The PDK used here is ASAP7 with modified .lib files: the timing, capacitance and power values were changed, while the .lef, .gds and wire RC files are unchanged. All results below are for the modified .lib, and differ from what the original PDK gives.

File: config.mk
export PLATFORM = asap7
export DESIGN_NAME = trivium_ctrl
export DESIGN_NICKNAME = d
export VERILOG_FILES = /design/src/rtl/trivium_ctrl.sv
export SDC_FILE = /design/constraint.sdc
export NUM_CORES = 1
export LEC_CHECK = 0
export ABC_AREA = 0
export BC_NLDM_LIB_FILES = /design/modified/asap7sc7p5t_AO_RVT_FF_nldm_211120.lib /design/modified/asap7sc7p5t_INVBUF_RVT_FF_nldm_220122.lib /design/modified/asap7sc7p5t_OA_RVT_FF_nldm_211120.lib /design/modified/asap7sc7p5t_SIMPLE_RVT_FF_nldm_211120.lib /design/modified/asap7sc7p5t_SEQ_RVT_FF_nldm_220123.lib
export BUFFER_PORTS_ARGS = -buffer_cell BUFx2_ASAP7_75t_R
export CAP_MARGIN = 10
export CORE_MARGIN = 1.5
export CORE_UTILIZATION = 38
export CORNER = BC
export CTS_CLUSTER_SIZE = 8
export DETAILED_ROUTE_END_ITERATION = 16
export GPL_TIMING_DRIVEN = 0
export PLACE_DENSITY = 0.63
export SETUP_SLACK_MARGIN = 5.0
export SLEW_MARGIN = 10
export SYNTH_ARGS = -nofsm -noshare
export SYNTH_HDL_FRONTEND = slang
export SYNTH_SLANG_ARGS = --single-unit
export TNS_END_PERCENT = 20
File: constraint.sdc
# times in ps, capacitances in fF
create_clock -name clk -period 570 [get_ports clk]
set_input_delay 57 -clock clk [delete_from_list [all_inputs] [get_ports clk]]
set_output_delay 57 -clock clk [all_outputs]
set_load 1 [all_outputs]
File: src/rtl/trivium_ctrl.sv
// Sequencer for a trivium keystream core: latch key/IV, load, discard warm-up rounds, pack keystream MSB-first.
// Optional word-count limit with a done pulse is enabled by defining TRIVIUM_CTRL_LEN_LIMIT_EN.
module trivium_ctrl #(
  parameter int WORD_W        = 8,
  parameter int WARMUP_CYCLES = 1152,
  parameter int WCNT_W        = 11
) (
  input  logic              clk,
  input  logic              rst,
  input  logic              start,
  input  logic              stop,
  input  logic [79:0]       key,
  input  logic [79:0]       iv,
  output logic              busy,
  output logic              core_load,
  output logic [79:0]       core_key,
  output logic [79:0]       core_iv,
  output logic              core_enable,
  input  logic              core_ks_bit,
  output logic [WORD_W-1:0] out_data,
  output logic              out_valid,
  input  logic              out_ready
`ifdef TRIVIUM_CTRL_LEN_LIMIT_EN
  ,
  input  logic [15:0]       len_words,
  output logic              done
`endif
);

  localparam int BCNT_W = $clog2(WORD_W);

  typedef enum logic [1:0] {IDLE, LOAD, WARMUP, RUN} state_t;

  state_t            state, next_state;
  logic              start_armed;
  logic              accept_start;
  logic              abort;
  logic              warm_done;
  logic              word_last;
  logic              handshake;
  logic              limit_hit;
  logic [WCNT_W-1:0] warm_cnt;
  logic [BCNT_W-1:0] bit_cnt;
  logic [WORD_W-2:0] shift;
  logic [WORD_W-1:0] shift_next;

  assign abort      = (state != IDLE) && stop;
  assign warm_done  = (warm_cnt == WCNT_W'(WARMUP_CYCLES - 1));
  assign word_last  = (bit_cnt == BCNT_W'(WORD_W - 1));
  assign handshake  = out_valid && out_ready;
  assign shift_next = {shift, core_ks_bit};

`ifdef TRIVIUM_CTRL_LEN_LIMIT_EN
  logic [15:0] len_lat;
  logic [15:0] hs_cnt;
  // A latched length of zero means the stream never ends on its own
  assign limit_hit = (state == RUN) && (len_lat != 16'd0) && handshake &&
                     (hs_cnt == len_lat - 16'd1);
`else
  assign limit_hit = 1'b0;
`endif

  always_ff @(posedge clk or negedge rst) begin
    if (!rst) state <= IDLE;
    else      state <= next_state;
  end

  // Core stalls only when a finished word is waiting and the next one would overwrite it
  always_comb begin
    next_state   = state;
    busy         = (state != IDLE);
    core_load    = (state == LOAD);
    core_enable  = 1'b0;
    accept_start = 1'b0;
    case (state)
      IDLE: begin
        if (start && start_armed) begin
          accept_start = 1'b1;
          next_state   = LOAD;
        end
      end
      LOAD:   next_state = WARMUP;
      WARMUP: begin
        core_enable = 1'b1;
        if (warm_done) next_state = RUN;
      end
      RUN: begin
        core_enable = !(out_valid && !out_ready && word_last);
        if (limit_hit) next_state = IDLE;
      end
      default: next_state = IDLE;
    endcase
    if (abort) next_state = IDLE;
  end

  // start_armed masks a start that coincides with the first edge after reset release
  always_ff @(posedge clk or negedge rst) begin
    if (!rst) begin
      start_armed <= 1'b0;
      core_key    <= '0;
      core_iv     <= '0;
      warm_cnt    <= '0;
      bit_cnt     <= '0;
      shift       <= '0;
      out_data    <= '0;
      out_valid   <= 1'b0;
`ifdef TRIVIUM_CTRL_LEN_LIMIT_EN
      len_lat     <= '0;
      hs_cnt      <= '0;
      done        <= 1'b0;
`endif
    end else begin
      start_armed <= 1'b1;
`ifdef TRIVIUM_CTRL_LEN_LIMIT_EN
      done        <= 1'b0;
`endif
      if (accept_start) begin
        core_key <= key;
        core_iv  <= iv;
`ifdef TRIVIUM_CTRL_LEN_LIMIT_EN
        len_lat  <= len_words;
        hs_cnt   <= '0;
`endif
      end
      if (abort || limit_hit) begin
        out_valid <= 1'b0;
        bit_cnt   <= '0;
        warm_cnt  <= '0;
`ifdef TRIVIUM_CTRL_LEN_LIMIT_EN
        done      <= limit_hit && !abort;
`endif
      end else begin
        if (state == WARMUP)
          warm_cnt <= warm_done ? '0 : warm_cnt + WCNT_W'(1);
        if (state == RUN) begin
          if (core_enable) begin
            shift <= shift_next[WORD_W-2:0];
            if (word_last) begin
              out_data  <= shift_next;
              out_valid <= 1'b1;
              bit_cnt   <= '0;
            end else begin
              bit_cnt <= bit_cnt + BCNT_W'(1);
              if (handshake) out_valid <= 1'b0;
            end
          end else if (handshake) begin
            out_valid <= 1'b0;
          end
`ifdef TRIVIUM_CTRL_LEN_LIMIT_EN
          if (handshake) hs_cnt <= hs_cnt + 16'd1;
`endif
        end
      end
    end
  end

endmodule

File: asap7_excerpts/config.mk
# Some lines of asap7/config.mk
# A value set with ?= is a default, which the design's own settings replace.
export DONT_USE_CELLS          = *x1p*_ASAP7* *xp*_ASAP7*
export DONT_USE_CELLS          += SDF* ICG*
export IO_PLACER_H             ?= M4
export IO_PLACER_V             ?= M5
export MIN_ROUTING_LAYER       ?= M2
export MIN_CLK_ROUTING_LAYER   ?= M4
export MAX_ROUTING_LAYER       ?= M7
File: asap7_excerpts/tech.lef
# Some lines of asap7/lef/asap7_tech_1x_201209.lef
LAYER M2
  TYPE ROUTING ;
  DIRECTION HORIZONTAL ;
  WIDTH 0.018 ;
  PITCH 0.045 0.036 ;
END M2
LAYER M3
  TYPE ROUTING ;
  DIRECTION VERTICAL ;
  PITCH 0.036 ;
  WIDTH 0.018 ;
END M3
LAYER M4
  TYPE ROUTING ;
  DIRECTION HORIZONTAL ;
  PITCH 0.048 ;
  WIDTH 0.024 ;
END M4
LAYER M5
  TYPE ROUTING ;
  DIRECTION VERTICAL ;
  PITCH 0.048 ;
  WIDTH 0.024 ;
END M5
LAYER M6
  TYPE ROUTING ;
  DIRECTION HORIZONTAL ;
  PITCH 0.064 ;
  WIDTH 0.032 ;
END M6
LAYER M7
  TYPE ROUTING ;
  DIRECTION VERTICAL ;
  PITCH 0.064 ;
  WIDTH 0.032 ;
  TYPE ROUTING ;
  DIRECTION VERTICAL ;
END M7
# Some lines of asap7/lef/asap7sc7p5t_28_R_1x_220121a.lef
SITE asap7sc7p5t
  CLASS CORE ;
  SIZE 0.054 BY 0.270 ;
END asap7sc7p5t
File: asap7_excerpts/setRC.tcl
# Some lines of asap7/setRC.tcl
# kohm/um and fF/um, for estimates until the routed wires are extracted.
set_layer_rc -layer M2 -resistance 4.62311E-02 -capacitance 1.84542E-01
set_layer_rc -layer M3 -resistance 3.63251E-02 -capacitance 1.53955E-01
set_layer_rc -layer M4 -resistance 2.03083E-02 -capacitance 1.89434E-01
set_layer_rc -layer M5 -resistance 1.93005E-02 -capacitance 1.71593E-01
set_layer_rc -layer M6 -resistance 1.18619E-02 -capacitance 1.76146E-01
set_layer_rc -layer M7 -resistance 1.25311E-02 -capacitance 1.47030E-01
set_wire_rc -signal -resistance 3.23151E-02 -capacitance 1.73323E-01
set_wire_rc -clock -resistance 5.13971E-02 -capacitance 1.44549E-01
File: asap7_excerpts/modified/cells.lib
/* Modified .lib (not the original ASAP7 values) */
/* An excerpt, not the whole library; the values are the modified ones that the flow read. It holds,
   for a selection of cell families, the type with the most total area after synthesis of run 1.
   Some cells of the worst setup path after synthesis of run 1 are included. Some of that path's
   arcs have their delay table, with only the index points near the path's slews and loads. Of an
   arc's conditions, only those that set its delay on the path are kept. Further tables are
   examples, with their first few index points only. Units and nominal conditions, the same in each
   file, are given once. Other cells, attributes and tables are omitted. */
/* /design/modified/asap7sc7p5t_AO_RVT_FF_nldm_211120.lib (modified) */
library (asap7sc7p5t_AO_RVT_FF_nldm_211120) {
  delay_model : table_lookup;
  capacitive_load_unit (1,ff);
  leakage_power_unit : "1pW";
  time_unit : "1ps";
  voltage_unit : "1V";
  nom_voltage : 0.77;
  lu_table_template (delay_template_7x7_x1) {
    variable_1 : input_net_transition;
    variable_2 : total_output_net_capacitance;
  }
  power_lut_template (power_template_7x7_x1) {
    variable_1 : input_transition_time;
    variable_2 : total_output_net_capacitance;
  }
  cell (AO21x2_ASAP7_75t_R) {
    area : 0.10206;
    leakage_power () {
      value : 45.9904;
    }
    pin (Y) {
      direction : output;
      function : "(A1 * A2) + (B)";
      max_capacitance : 92.16;
      timing () {
        related_pin : "A1";
        timing_sense : positive_unate;
        timing_type : combinational;
        cell_rise (delay_template_7x7_x1) {
          index_1 ("5, 10");
          index_2 ("1.44, 2.88");
          values ( \
            "16.4789, 19.2631", \
            "17.498, 20.2817" \
          );
        }
      }
      internal_power () {
        related_pin : "B";
        when : "(!A1 * !A2)";
        rise_power (power_template_7x7_x1) {
          index_1 ("5, 10, 20");
          index_2 ("1.44, 2.88, 5.76");
          values ( \
            "0.277722, 0.291626, 0.306291", \
            "0.263652, 0.27434, 0.291018", \
            "0.265873, 0.269449, 0.286947" \
          );
        }
      }
    }
    pin (A1) {
      direction : input;
      capacitance : 0.570064;
    }
    pin (A2) {
      direction : input;
      capacitance : 0.584713;
    }
    pin (B) {
      direction : input;
      capacitance : 0.584946;
    }
  }
}
/* /design/modified/asap7sc7p5t_INVBUF_RVT_FF_nldm_220122.lib (modified) */
library (asap7sc7p5t_INVBUF_RVT_FF_nldm_211120) {
  lu_table_template (delay_template_7x7_x1) {
    variable_1 : input_net_transition;
    variable_2 : total_output_net_capacitance;
  }
  cell (BUFx2_ASAP7_75t_R) {
    area : 0.0729;
    leakage_power () {
      value : 66.9735;
    }
    pin (Y) {
      direction : output;
      function : "A";
      max_capacitance : 92.16;
    }
    pin (A) {
      direction : input;
      capacitance : 0.536649;
    }
  }
  cell (BUFx6f_ASAP7_75t_R) {
    area : 0.1458;
    pin (Y) {
      direction : output;
      function : "A";
      max_capacitance : 184.32;
      timing () {
        related_pin : "A";
        timing_sense : positive_unate;
        timing_type : combinational;
        cell_fall (delay_template_7x7_x1) {
          index_1 ("10, 20, 40, 80");
          index_2 ("5.76, 11.52");
          values ( \
            "20.3784, 24.1332", \
            "24.5952, 28.2812", \
            "30.7224, 34.5794", \
            "39.3493, 43.4973" \
          );
        }
      }
    }
    pin (A) {
      direction : input;
      capacitance : 1.23984;
    }
  }
  cell (INVx1_ASAP7_75t_R) {
    area : 0.04374;
    leakage_power () {
      value : 13.6988;
    }
    pin (Y) {
      direction : output;
      function : "!A";
      max_capacitance : 46.08;
      timing () {
        related_pin : "A";
        timing_sense : negative_unate;
        timing_type : combinational;
        cell_rise (delay_template_7x7_x1) {
          index_1 ("5, 10, 20");
          index_2 ("0.72, 1.44");
          values ( \
            "7.51617, 10.3741", \
            "9.65508, 12.8077", \
            "12.6821, 16.8697" \
          );
        }
      }
    }
    pin (A) {
      direction : input;
      capacitance : 0.820459;
    }
  }
}
/* /design/modified/asap7sc7p5t_OA_RVT_FF_nldm_211120.lib (modified) */
library (asap7sc7p5t_OA_RVT_FF_nldm_211120) {
  lu_table_template (delay_template_7x7_x1) {
    variable_1 : input_net_transition;
    variable_2 : total_output_net_capacitance;
  }
  cell (OA21x2_ASAP7_75t_R) {
    area : 0.10206;
    leakage_power () {
      value : 84.059;
    }
    pin (Y) {
      direction : output;
      function : "(A1 * B) + (A2 * B)";
      max_capacitance : 92.16;
      timing () {
        related_pin : "B";
        timing_sense : positive_unate;
        timing_type : combinational;
        when : "(A1 * !A2)";
        cell_rise (delay_template_7x7_x1) {
          index_1 ("20, 40, 80");
          index_2 ("1.44, 2.88, 5.76");
          values ( \
            "30.2906, 34.3637, 41.3757", \
            "34.7408, 38.9202, 46.0366", \
            "41.1458, 45.4093, 52.6294" \
          );
        }
      }
    }
    pin (A1) {
      direction : input;
      capacitance : 0.667826;
    }
    pin (A2) {
      direction : input;
      capacitance : 0.700369;
    }
    pin (B) {
      direction : input;
      capacitance : 0.687227;
    }
  }
}
/* /design/modified/asap7sc7p5t_SIMPLE_RVT_FF_nldm_211120.lib (modified) */
library (asap7sc7p5t_SIMPLE_RVT_FF_nldm_250407) {
  lu_table_template (delay_template_7x7) {
    variable_1 : input_net_transition;
    variable_2 : total_output_net_capacitance;
  }
  power_lut_template (power_template_7x7) {
    variable_1 : input_transition_time;
    variable_2 : total_output_net_capacitance;
  }
  cell (AND2x2_ASAP7_75t_R) {
    area : 0.08748;
    cell_leakage_power : 39.2975;
    leakage_power () {
      value : 39.2975;
    }
    pin (Y) {
      direction : output;
      function : "(A * B)";
      max_capacitance : 92.16;
      internal_power () {
        related_pin : "B";
        rise_power (power_template_7x7) {
          index_1 ("5, 10, 20");
          index_2 ("1.44, 2.88, 5.76");
          values ( \
            "0.519727, 0.537082, 0.553787", \
            "0.511868, 0.527038, 0.545433", \
            "0.501978, 0.511361, 0.531065" \
          );
        }
      }
    }
    pin (A) {
      direction : input;
      capacitance : 0.480698;
    }
    pin (B) {
      direction : input;
      capacitance : 0.490459;
    }
  }
  cell (AND3x1_ASAP7_75t_R) {
    area : 0.08748;
    pin (Y) {
      direction : output;
      function : "(A * B * C)";
      max_capacitance : 46.08;
      timing () {
        related_pin : "B";
        timing_sense : positive_unate;
        timing_type : combinational;
        cell_fall (delay_template_7x7) {
          index_1 ("10, 20");
          index_2 ("0.72, 1.44");
          values ( \
            "19.7416, 22.7875", \
            "23.9593, 27.081" \
          );
        }
      }
    }
    pin (A) {
      direction : input;
      capacitance : 0.555324;
    }
    pin (B) {
      direction : input;
      capacitance : 0.52058;
    }
    pin (C) {
      direction : input;
      capacitance : 0.548604;
    }
  }
  cell (NAND2x1_ASAP7_75t_R) {
    area : 0.08748;
    cell_leakage_power : 53.3066;
    leakage_power () {
      value : 53.3066;
    }
    pin (Y) {
      direction : output;
      function : "(!A) + (!B)";
      max_capacitance : 46.08;
      timing () {
        related_pin : "B";
        timing_sense : negative_unate;
        timing_type : combinational;
        cell_rise (delay_template_7x7) {
          index_1 ("10, 20");
          index_2 ("0.72, 1.44, 2.88");
          values ( \
            "11.2376, 14.2796, 20.0019", \
            "14.4665, 18.4896, 24.8613" \
          );
        }
      }
    }
    pin (A) {
      direction : input;
      capacitance : 1.00345;
    }
    pin (B) {
      direction : input;
      capacitance : 1.00491;
    }
  }
  cell (NOR2x1_ASAP7_75t_R) {
    area : 0.08748;
    cell_leakage_power : 29.8174;
    leakage_power () {
      value : 29.8174;
    }
    pin (Y) {
      direction : output;
      function : "(!A * !B)";
      max_capacitance : 46.08;
      timing () {
        related_pin : "A";
        timing_sense : negative_unate;
        timing_type : combinational;
        cell_rise (delay_template_7x7) {
          index_1 ("5, 10, 20");
          index_2 ("0.72, 1.44, 2.88");
          values ( \
            "9.33562, 11.9348, 17.0185", \
            "11.0125, 13.6947, 18.8038", \
            "13.1729, 16.3707, 22.0478" \
          );
        }
      }
    }
    pin (A) {
      direction : input;
      capacitance : 1.01318;
    }
    pin (B) {
      direction : input;
      capacitance : 1.0269;
    }
  }
  cell (OR3x1_ASAP7_75t_R) {
    area : 0.08748;
    cell_leakage_power : 53.877;
    leakage_power () {
      value : 53.877;
    }
    pin (Y) {
      direction : output;
      function : "(A) + (B) + (C)";
      max_capacitance : 46.08;
    }
    pin (A) {
      direction : input;
      capacitance : 0.732138;
    }
    pin (B) {
      direction : input;
      capacitance : 0.686769;
    }
    pin (C) {
      direction : input;
      capacitance : 0.72382;
    }
  }
  cell (OR3x2_ASAP7_75t_R) {
    area : 0.10206;
    pin (Y) {
      direction : output;
      function : "(A) + (B) + (C)";
      max_capacitance : 92.16;
      timing () {
        related_pin : "B";
        timing_sense : positive_unate;
        timing_type : combinational;
        cell_fall (delay_template_7x7) {
          index_1 ("10, 20, 40");
          index_2 ("2.88, 5.76");
          values ( \
            "33.4622, 39.1284", \
            "36.1465, 41.8159", \
            "41.215, 46.9516" \
          );
        }
      }
    }
    pin (A) {
      direction : input;
      capacitance : 0.73312;
    }
    pin (B) {
      direction : input;
      capacitance : 0.68671;
    }
    pin (C) {
      direction : input;
      capacitance : 0.720617;
    }
  }
  cell (TIEHIx1_ASAP7_75t_R) {
    area : 0.04374;
    cell_leakage_power : 0.354587;
    leakage_power () {
      value : 0.354587;
    }
    pin (H) {
      direction : output;
      function : "1";
    }
  }
  cell (XNOR2x2_ASAP7_75t_R) {
    area : 0.16038;
    cell_leakage_power : 95.7063;
    leakage_power () {
      value : 95.7063;
    }
    pin (Y) {
      direction : output;
      function : "(A * B) + (!A * !B)";
      max_capacitance : 92.16;
      timing () {
        related_pin : "A";
        timing_sense : non_unate;
        timing_type : combinational;
        cell_rise (delay_template_7x7) {
          index_1 ("5, 10, 20");
          index_2 ("1.44, 2.88, 5.76");
          values ( \
            "32.1397, 35.6542, 41.9639", \
            "33.9306, 37.4534, 43.7568", \
            "37.065, 40.5833, 46.903" \
          );
        }
      }
    }
    pin (A) {
      direction : input;
      capacitance : 1.17964;
    }
    pin (B) {
      direction : input;
      capacitance : 1.10563;
    }
  }
}
/* /design/modified/asap7sc7p5t_SEQ_RVT_FF_nldm_220123.lib (modified) */
library (asap7sc7p5t_SEQ_RVT_FF_nldm_220123) {
  lu_table_template (delay_template_7x7) {
    variable_1 : input_net_transition;
    variable_2 : total_output_net_capacitance;
  }
  power_lut_template (passive_power_template_7x1) {
    variable_1 : input_transition_time;
  }
  cell (DFFASRHQNx1_ASAP7_75t_R) {
    area : 0.37908;
    leakage_power () {
      value : 131.563;
    }
    pin (QN) {
      direction : output;
      function : "IQN";
      max_capacitance : 46.08;
      timing () {
        related_pin : "CLK";
        timing_sense : non_unate;
        timing_type : rising_edge;
        cell_fall (delay_template_7x7) {
          index_1 ("5, 10");
          index_2 ("1.44, 2.88, 5.76");
          values ( \
            "53.3817, 61.7187, 74.4347", \
            "55.4108, 63.7487, 76.4609" \
          );
        }
      }
    }
    pin (CLK) {
      direction : input;
      capacitance : 0.503152;
      internal_power () {
        when : "(!D * !RESETN * !SETN * !QN)";
        rise_power (passive_power_template_7x1) {
          index_1 ("5, 10");
          values ( \
            "0.471645, 0.464821" \
          );
        }
      }
    }
    pin (D) {
      direction : input;
      capacitance : 0.623429;
    }
    pin (RESETN) {
      direction : input;
      capacitance : 0.802909;
    }
    pin (SETN) {
      direction : input;
      capacitance : 1.16446;
    }
    ff (IQN,IQNN) {
      clear : "!SETN";
      clocked_on : "CLK";
      next_state : "!D";
      preset : "!RESETN";
    }
  }
}
(results with the modified .lib)
# The excerpt's cells in the synthesized netlist of run 1
[synth_cell_usage] lib_cell="DFFASRHQNx1" count=193 area_um2=73.162
[synth_cell_usage] lib_cell="AND2x2" count=172 area_um2=15.047
[synth_cell_usage] lib_cell="AO21x2" count=90 area_um2=9.185
[synth_cell_usage] lib_cell="INVx1" count=177 area_um2=7.742
[synth_cell_usage] lib_cell="BUFx2" count=27 area_um2=1.968
[synth_cell_usage] lib_cell="BUFx6f" count=12 area_um2=1.750
[synth_cell_usage] lib_cell="OA21x2" count=14 area_um2=1.429
[synth_cell_usage] lib_cell="NAND2x1" count=11 area_um2=0.962
[synth_cell_usage] lib_cell="NOR2x1" count=9 area_um2=0.787
[synth_cell_usage] lib_cell="OR3x1" count=6 area_um2=0.525
[synth_cell_usage] lib_cell="AND3x1" count=5 area_um2=0.437
[synth_cell_usage] lib_cell="XNOR2x2" count=2 area_um2=0.321
[synth_cell_usage] lib_cell="OR3x2" count=2 area_um2=0.204
[synth_cell_usage] lib_cell="TIEHIx1" count=1 area_um2=0.044
[synth_cell_usage] lib_cell="types not in the excerpt (15)" count=120 area_um2=11.679
[synth_cell_usage] lib_cell="all cells" count=841 area_um2=125.242

# Slew, load and delay along the worst setup path after synthesis of run 1
# OpenSTA, ideal clock, no wires.
[synth_launch] path_kind="flip-flop to flip-flop" launch_clk_at_ps=0.0
[synth_arcs] lib_cell="DFFASRHQNx1" pins="CLK -> QN" edges="rise -> fall" input_slew_ps=0.0 fanout=2 load_fF=2.16 cell_delay_ps=55.5
[synth_arcs] lib_cell="BUFx6f" pins="A -> Y" edges="fall -> fall" input_slew_ps=30.3 fanout=10 load_fF=8.44 cell_delay_ps=29.5
[synth_arcs] lib_cell="OR3x2" pins="B -> Y" edges="fall -> fall" input_slew_ps=15.4 fanout=5 load_fF=3.55 cell_delay_ps=36.2
[synth_arcs] lib_cell="AND3x1" pins="B -> Y" edges="fall -> fall" input_slew_ps=18.9 fanout=1 load_fF=0.64 cell_delay_ps=23.2
[synth_arcs] lib_cell="BUFx3" pins="A -> Y" edges="fall -> fall" input_slew_ps=10.0 fanout=6 load_fF=5.75 cell_delay_ps=24.6
[synth_arcs] lib_cell="BUFx6f" pins="A -> Y" edges="fall -> fall" input_slew_ps=17.3 fanout=10 load_fF=7.92 cell_delay_ps=24.9
[synth_arcs] lib_cell="NAND2x1" pins="B -> Y" edges="fall -> rise" input_slew_ps=14.1 fanout=1 load_fF=0.69 cell_delay_ps=12.4
[synth_arcs] lib_cell="OA21x2" pins="B -> Y" edges="rise -> rise" input_slew_ps=22.3 fanout=1 load_fF=0.62 cell_delay_ps=28.5
[synth_path_end] arrival_time_ps=234.8 required_ps=550.2 setup_slack_ps=315.4

(results with the modified .lib)
==> results of run 1 <==
area by class of cell:
class / count / area (um2)
fillers: 1689 / 143
clock inverters: 9 / 0.802
multi-input cells: 425 / 40.1
well taps: 132 / 3.85
inverters: 178 / 7.81
plain buffers: 44 / 4.16
tie cells: 194 / 8.49
clock buffers: 22 / 4.14
repair buffers: 492 / 36.5
flip-flops and latches: 193 / 73.2
worst paths after layout:
kind | startpoint | to | slack [ps]
max | state[0] | core_enable | 224
min | key[1] | core_key[1] | 5
max reg2reg | state[0] | core_iv[8] | 284
min reg2reg | shift[6] | shift[6] | 52
max in group asynchronous | rst | core_iv[79] | 496
min in group asynchronous | rst | core_iv[50] | 18
logic make-up (layout without fill, tap and decap cells):
logic type | count (synthesis) | after routing | synth area share, %
AO/OA/AOI/OAI | 200 | 200 | 15.7
XOR/XNOR | 4 | 4 | 0.512
buffers and inverters | 222 | 745 | 9.56
flip-flops | 193 | 193 | 58.4
other | 1 | 194 | 0.0349
AND/OR/NAND/NOR | 221 | 221 | 15.8
stage by stage:
stage	hold slack, ps	power, mW	instances	util, %
floorplan	34.7	1.25	1034	-
global placement	51.9	1.54	1502	50.3
detailed placement	52.2	1.53	1504	50.5
CTS	0.0257	2.08	1602	53.6
global route	-0.567	2.14	1689	55.5
finish	4.84	2.08	1689	55.5
power breakdown:
| group | leakage (nW) | switching (mW) | internal [mW] |
|---|---|---|---|
| combinational | 36.4 | 0.246 | 0.413 |
| sequential | 15.0 | 0.0503 | 0.841 |
| clock | 3.24 | 0.195 | 0.339 |
| total | 54.7 | 0.491 | 1.59 |
sequential cells by signal (all words and copies together) (netlist names):
name / count
warm_cnt: 11
core_key: 80
state: 2
bit_cnt: 3
shift: 7
core_iv: 80
out_data: 8
start_armed: 1
out_valid: 1
worst min-delay path, cell delays in order:
cell and delay (ps):
BUFx2 14, AND2x2 22, AO21x2 16
cells in the final DEF (no fill, tap or decap), types with 5 or more instances in the layout:
| cell | Yosys | layout |
|---|---|---|
| NAND2x1 | 11 | 11 |
| BUFx6f | 12 | 13 |
| AOI21x1 | 7 | 7 |
| OA21x2 | 14 | 14 |
| AND2x2 | 172 | 172 |
| TIEHIx1 | 1 | 194 |
| INVx1 | 177 | 177 |
| NOR2x1 | 9 | 9 |
| OR4x1 | 5 | 5 |
| DFFASRHQNx1 | 193 | 193 |
| OAI21x1 | 10 | 10 |
| AO21x2 | 90 | 90 |
| BUFx2 | 27 | 518 |
| AO21x1 | 74 | 74 |
| AND3x1 | 5 | 5 |
| OR3x1 | 6 | 6 |
| BUFx10 | 0 | 16 |
| BUFx3 | 5 | 5 |
per-layer routing:
layer / wire length [um] / up-vias
M4: 426 / 177
M5: 177 / 2
M2: 1300 / 5241
M7: 0 / -
M1: - / 3766
M3: 1380 / 758
M6: 0 / 0
Yosys cell counts:
cell type | n | share of area [%]
INVx3 | 1 | 0.058
OA22x2 | 1 | 0.12
OR5x1 | 3 | 0.28
TIEHIx1 | 1 | 0.035
INVx1 | 177 | 6.2
OR3x2 | 2 | 0.16
AND2x4 | 1 | 0.12
AO21x1 | 74 | 5.2
XOR2x2 | 2 | 0.26
OR4x1 | 5 | 0.41
OR3x1 | 6 | 0.42
BUFx6f | 12 | 1.4
BUFx3 | 5 | 0.35
OA211x2 | 3 | 0.28
XNOR2x2 | 2 | 0.26
AND2x2 | 172 | 12
NAND2x1 | 11 | 0.77
AND4x1 | 1 | 0.081
NOR3x1 | 2 | 0.26
OA21x2 | 14 | 1.1
OR2x2 | 4 | 0.28
DFFASRHQNx1 | 193 | 58
AO21x2 | 90 | 7.3
OAI21x1 | 10 | 0.93
BUFx2 | 27 | 1.6
AO32x1 | 1 | 0.093
NOR2x1 | 9 | 0.63
AOI21x1 | 7 | 0.65
AND3x1 | 5 | 0.35
timing repair:
item,in CTS,in global routing
hold buffers,67,87
setup endpoints to repair,0,0
hold endpoints to repair,123,88
==> flow_metrics.tcl, run 1 <==
set metrics [dict create \
    via_per_inst 5.89 \
    place_hpwl_um 2470 \
    floorplan.initialDensity_pct 38.9 \
    p_leak_nw 54.7 \
    finalSetupTns_ps 0 \
    ys_seq_area_share_pct 58.4 \
    cp.arrival_ps 289 \
    drv_cap 0 \
    die-width_um 21.2 \
    final_max_slew_viol_count 0 \
    grt_max_degree 71 \
    path_class "register to primary output" \
    final_hold_viol_count 0 \
    final_nets 1711 \
    path_cells "BUFx6f, OR3x2, NOR2x1, NOR2x1, BUFx2" \
    drt_pre_antenna_iters 3 \
    antenna_left 0 \
    ys_seq_elements 193 \
    crit_fanout 10 \
    holdPathStages 3 \
    synth.avg_cell_area_um2 0.149 \
    use_m4_pct 4.46 \
    clk_pin_slew_worst_paths_ps 22 \
    antenna_cells 0 \
    grtUsageTotal_pct 8.57 \
    clock_tree.htree_level_count 4 \
    gp_congestion 0.572 \
    period_minus_slack_ps 346 \
    use_m3_pct 14.3 \
    io_pins 338 \
    drtIter0Drc 195 \
    pre_cts_ws_ps 293 \
    worstSetupPathDepth 5 \
    setup_ws_ps 224 \
    drive_gt1_share_pct 55.2 \
    overflow 0 \
    cp-end-kind "primary output" \
    outcome "completed" \
    powerDensity_nw_per_um2 11600 \
    drc 0 \
    critPathTopFamily "simple AND/OR/NAND/NOR gates" \
    rsz0062_at_grt "false" \
    path_buf_inv 2 \
    root_buffer "BUFx4" \
    clock.fmax_ghz 2.89 \
    cts_tree "built" \
    setup_viol 0 \
    busiest_layer "M2" \
    clk_latency_ps 87 \
    syn_area_um2 125 \
    dieArea_um2 447 \
    routedWlPerCell_um 1.95 \
    hp-class "input port to register" \
    core_um2 322 \
    critPathMostFrequentCell "NOR2x1" \
    critPathLaunchType "register" \
    grt_pass1_vias 8535 \
    tightest_slew_ps 149 \
    synthToLayoutAreaGrowth_pct 42.9 \
    numPortBuffers 336 \
    cp_slowest_cell "DFFASRHQNx1" \
    final_area_um2 179 \
    ys_warn_count 1 \
    synth.distinct_cells 29 \
    clockBufferDepth 2 \
    peakVddDrop_uv 3540 \
    m2_usage_pct 20.4 \
    crit_path_max_incr_delay_ps 66 \
    routed_wl_um 3290 \
    post-route-period-util_pct 60.7 \
    cts_sinks 193 \
    die_h_um 21.2 \
    num_vias 9944 \
    grt_pass1_wl_um 4890 \
    slew_headroom_pct 53.3 \
    cts_inserted_buffers 17 \
    skew_ps 6.55 \
    synthCells 841 \
    r2r_cells 7 \
    rows 66 \
    placed_area_um2 163 \
    cts_setup_buffers 0 \
    cp.required_ps 513 \
]
No activity file was read; power rests on OpenSTA's default activity.
==> run 2, diff against run 1 <==
PLACE_DENSITY = 0.65   (was 0.63)
clock period = 287 ps   (was 570 ps; I/O delays follow)
(results with the modified .lib)
==> run 2 against run 1 <==
Effect of this change: the run now ends with setup timing unresolved; first-iteration DRC count is 9.2% lower; routed wire length is 7.3% higher; combinational power is 120% higher; final cell count is 11% higher; clock power is 140% higher; global-route usage is 0.78 points higher.
==> flow_metrics.tcl, run 2 (synthesis gave the netlist of run 1 again) <==
set metrics [dict create \
    final_hold_viol_count 0 \
    cp.arrival_ps 355 \
    clock_tree.htree_level_count 4 \
    hp-start "key[46]" \
    final_nets 1904 \
    via_per_inst 5.81 \
    p_leak_nw 63.3 \
    drt_pre_antenna_iters 3 \
    cts_inserted_buffers 17 \
    layout_commonest_cell "BUFx2" \
    finalSetupTns_ps -0.262 \
    stdcell_count 1883 \
    gp_congestion 0.580 \
    clockBufferDepth 2 \
    powerDensity_nw_per_um2 22900 \
    cts_sinks 193 \
    routedWlPerCell_um 1.87 \
    hp-class "input port to register" \
    num_vias 10947 \
    tightest_slew_ps 162 \
    clk_pin_slew_worst_paths_ps 20 \
    place_hpwl_um 2500 \
    numPortBuffers 336 \
    grt_max_degree 69 \
    overflow 0 \
    drtIter0Drc 177 \
    worstReg2RegStart "state[0]" \
    r2r_cells 9 \
    rsz0062_at_grt "true" \
    final_core_util_pct 60.4 \
    setup_viol 1 \
    crit_fanout 7 \
    reg.largest.list "core_iv x80, core_key x80, warm_cnt x11" \
    period_minus_slack_ps 287 \
    fillers 1602 \
    r2r_end "out_data[4]" \
    drive_gt1_share_pct 60.3 \
    antenna_cells 0 \
    drc 0 \
    setup_ws_ps -0.262 \
    die-width_um 21.2 \
    die_h_um 21.2 \
    path_class "register to register" \
    rows 66 \
    final_max_slew_viol_count 0 \
    slew_headroom_pct 49.3 \
    cts_tree "built" \
    post-route-period-util_pct 100 \
    routed_wl_um 3530 \
    final_cell_mix "BUFx2 (694), TIEHIx1 (194), DFFASRHQNx1 (193)" \
    clk_latency_ps 87 \
    design_power_total_mw 4.46 \
    skew_ps 5.16 \
    clock.fmax_ghz 3.48 \
    peakVddDrop_uv 7480 \
    outcome "finished with violations" \
    grt_pass1_vias 10115 \
    worst-r2r-setup-slack_ps -0.3 \
    core_um2 322 \
    io_pins 338 \
    floorplan.initialDensity_pct 38.9 \
    cp-end-kind "register" \
    dp.cells 1504 \
    violations "setup timing" \
    grt_pass1_wl_um 5400 \
    holdPathEnd "core_key[46]" \
    drv_cap 0 \
    synthToLayoutAreaGrowth_pct 55.5 \
    cp-startpoint "state[0]" \
    antenna_left 0 \
    critPathLaunchType "register" \
    cp.required_ps 355 \
    grtUsageTotal_pct 9.35 \
    dieArea_um2 447 \
    holdPathStages 5 \
    root_buffer "BUFx4" \
]
-- run 2: timing repair --
| action | in CTS | in global routing |
|---|---|---|
| pin swaps | 5 | 4 |
| cloned | 0 | 1 |
| endpoints found under the hold margin | 232 | 17 |
| hold buffers | 311 | 21 |
| setup buffers | 9 | 5 |
| setup endpoints to repair | 38 | 89 |
-- run 2: worst max path at each step --
stage                   end  slack [ps]  cells past startpoint
4_1_cts         core_enable          -5                      5
5_1_grt         core_enable         -15                      5
3_5_place_dp    core_iv[16]           7                      7
2_1_floorplan   out_data[4]          32                      7
6_report        out_data[4]        -0.3                      9
3_3_place_gp   core_key[46]         -72                      1
-- run 2: cell type report --
type	count	area [um2]	area share (%)
Clock inverter	8	0.612	0.314
Buffer	44	4.33	2.22
Clock buffer	24	5.38	2.76
Tap cell	132	3.85	1.98
Timing Repair Buffer	685	51.0	26.2
Tie cell	194	8.49	4.36
Inverter	178	7.84	4.03
Sequential cell	193	73.2	37.6
Multi-Input combinational cell	425	40.2	20.6
-- run 2: worst max-delay path, stage by stage, from the launching register on --
cell and delay (ps):
DFFASRHQNx1 63, BUFx6f 23, BUFx3 21, BUFx6f 22
NOR3x1 17, AND3x1 29, BUFx3 26, BUFx6f 24
NAND2x1 12, OA21x2 29
-- run 2: metrics by stage --
| stage | hold slack, ps | area [um2] | worst slack [ps] |
|---|---|---|---|
| finish | 5.31 | 195 | -0.262 |
| global route | 0.772 | 195 | -15.2 |
| floorplan | 6.39 | 134 | 32.4 |
| detailed placement | 43.1 | 163 | 6.75 |
| global placement | 48.3 | 162 | -72.0 |
| CTS | -28.4 | 193 | -5.28 |
-- run 2: power breakdown --
part	total (mW)	internal (mW)	leakage [nW]	switching (mW)
clock network	1.26	0.880	4.19	0.385
registers	1.77	1.67	15.0	0.0989
logic	1.42	0.909	44.1	0.513
-- run 2: metal layers --
| layer | vias to the layer above | GRT usage (%) | wire [um] |
|---|---|---|---|
| M1 | 4153 | - | - |
| M5 | 2 | 3.05 | 161 |
| M4 | 182 | 5.16 | 521 |
| M6 | 0 | 0 | 0 |
| M3 | 837 | 17.5 | 1590 |
| M7 | - | 0 | 0 |
| M2 | 5773 | 20.5 | 1250 |
==> run 3, diff against run 2 <==
CORE_UTILIZATION = 52   (was 38)
HOLD_SLACK_MARGIN = 10.0   (was default)
PLACE_DENSITY = 0.81   (was 0.65)
clock period = 295 ps   (was 287 ps; I/O delays follow)
(results with the modified .lib)
==> run 3 against run 2 <==
Effect of this change: the flow now finishes without violations; total power decreased by 2.2%; clock-buffer cell count decreased by 3; sequential share of layout area decreased by 2.5 points; hold slack improved by 9.4 ps; first-iteration DRC count increased by 45%; sequential power about the same; combinational power increased by 8%.
==> flow_metrics.tcl, run 3 (synthesis gave the netlist of run 1 again) <==
set metrics [dict create \
    num_vias 12938 \
    drive_gt1_share_pct 63.6 \
    final_max_slew_viol_count 0 \
    clockBufferDepth 2 \
    outcome "completed" \
    path_cells "BUFx6f, OR3x2, NOR2x2, NOR2x1, BUFx3" \
    cp-end-kind "primary output" \
    wl_m3_um 2440 \
    clk_latency_ps 87 \
    cts_tree "built" \
    drv_cap 0 \
    clock_tree.htree_level_count 4 \
    core_um2 239 \
    clk_pin_slew_worst_paths_ps 20 \
    placed_area_um2 162 \
    drc 0 \
    routed_wl_um 4800 \
    wl_m4_um 795 \
    finalSetupTns_ps 0 \
    cts_inserted_buffers 17 \
    final_area_um2 209 \
    crit_fanout 3 \
    p_leak_nw 69.9 \
    dieArea_um2 343 \
    pwr-share-seq_pct 39.9 \
    setup_viol 0 \
    p_int_mw 3.25 \
    grt_max_degree 72 \
    m2_length_um 1270 \
    skew_ps 6.08 \
    rows 57 \
    antenna_cells 0 \
    overflow 0 \
    numPortBuffers 336 \
    cp.arrival_ps 263 \
    root_buffer "BUFx4" \
    switching_share_pct 25.4 \
    final_hold_viol_count 0 \
    drt_pre_antenna_iters 4 \
    gp_congestion 0.555 \
    setup_ws_ps 2.06 \
    critPathLaunchType "register" \
    place_hpwl_um 2410 \
    final_cell_mix "BUFx2 (846), TIEHIx1 (194), DFFASRHQNx1 (193)" \
    die_h_um 18.5 \
    rsz0062_at_grt "true" \
    final_nets 2056 \
    cts_sinks 193 \
    clock.fmax_ghz 3.41 \
    tightest_slew_ps 143 \
    cp_slowest_cell "DFFASRHQNx1" \
    crit_path_max_incr_delay_ps 64 \
    peakVddDrop_uv 9610 \
    pre_cts_ws_ps 19.7 \
    io_pins 338 \
    antenna_left 0 \
    drtIter0Drc 257 \
    layout_commonest_cell "BUFx2" \
    grtUsageTotal_pct 12.7 \
    period_minus_slack_ps 293 \
    post-route-period-util_pct 99.3 \
    hp-class "input port to register" \
    die-width_um 18.5 \
    clkPwrFrac_pct 24.7 \
    via_per_inst 6.41 \
    reg.largest.list "core_iv x80, core_key x80, warm_cnt x11" \
    floorplan.initialDensity_pct 52.5 \
    path_buf_inv 2 \
    combPwrFrac_pct 35.4 \
    cp.required_ps 266 \
    grt_pass1_wl_um 5580 \
    p_sw_mw 1.11 \
    synthToLayoutAreaGrowth_pct 66.5 \
    powerDensity_nw_per_um2 20900 \
    critPathTopFamily "flip-flops" \
    top_layer "M5" \
    whs_ps 14.7 \
    slew_headroom_pct 55.2 \
    routedWlPerCell_um 2.38 \
    grt_pass1_vias 10535 \
    path_class "register to primary output" \
]
==> run 3: cell count changes in the layout (fill, tap and decap cells not counted), sizes merged <==
cell     previous run  this run
BUF               753       902
CKINVDC             0         3
==> run 3: through the flow <==
step	cells	power (mW)	util (%)
floorplan	1034	2.42	-
global placement	1484	2.96	67.7
detailed placement	1486	2.96	68.0
CTS	1832	4.15	80.2
global route	2017	4.43	87.5
finish	2017	4.36	87.5
==> run 3: metal layers <==
metal	vias to the layer above	track usage (%)
M1	4457	-
M2	6683	26.9
M3	1531	26.1
M4	267	6.05
M5	0	3.37
M6	0	0
M7	-	0
==> run 3: final timing paths <==
kind / start / endpoint / slack [ps] / depth (start not counted)
max in group asynchronous: rst / core_key[33] / 188 / 7
worst max-delay path: state[0] / core_enable / 2 / 5
min in group asynchronous: rst / core_iv[42] / 22 / 6
worst min-delay path: iv[71] / core_iv[71] / 15 / 5
worst max register to register: state[0] / core_iv[42] / 2 / 8
worst min register to register: shift[6] / shift[6] / 53 / 1
==> run 3: power by group through the flow <==
stage               Sequential (mW)  Combinational (mW)  Clock [mW]
floorplan                      1.75               0.667           0
global placement               1.77                1.19           0
detailed placement             1.76                1.20           0
CTS                            1.72                1.36        1.07
global route                   1.74                1.59        1.10
finish                         1.74                1.54        1.08
==> run 3: layout make-up <==
cell class | instances | area [um2]
sequential | 193 | 73.2
timing repair buffer | 837 | 62.4
multi-input combinational | 425 | 42.5
fill | 760 | 29.9
tie | 194 | 8.49
inverter | 178 | 7.84
buffer | 44 | 5.03
clock buffer | 21 | 4.07
tap | 114 | 3.32
clock inverter | 11 | 1.75
==> run 3: what timing repair did <==
| action | 4_1_cts | 5_1_grt |
|---|---|---|
| gates cloned | 0 | 5 |
| endpoints found under the setup margin | 1 | 107 |
| hold buffers | 306 | 177 |
| hold endpoints to repair | 246 | 152 |
| pin swaps | 1 | 36 |
| setup buffers | 8 | 3 |
==> run 3: worst register-to-register path, stage delays in order, from the launching register on <==
cell,delay (ps)
DFFASRHQNx1,64
BUFx3,24
AND2x4,28
AND3x4,37
BUFx6f,23
BUFx12f,27
BUFx12f,32
AND2x2,28
AO21x2,15
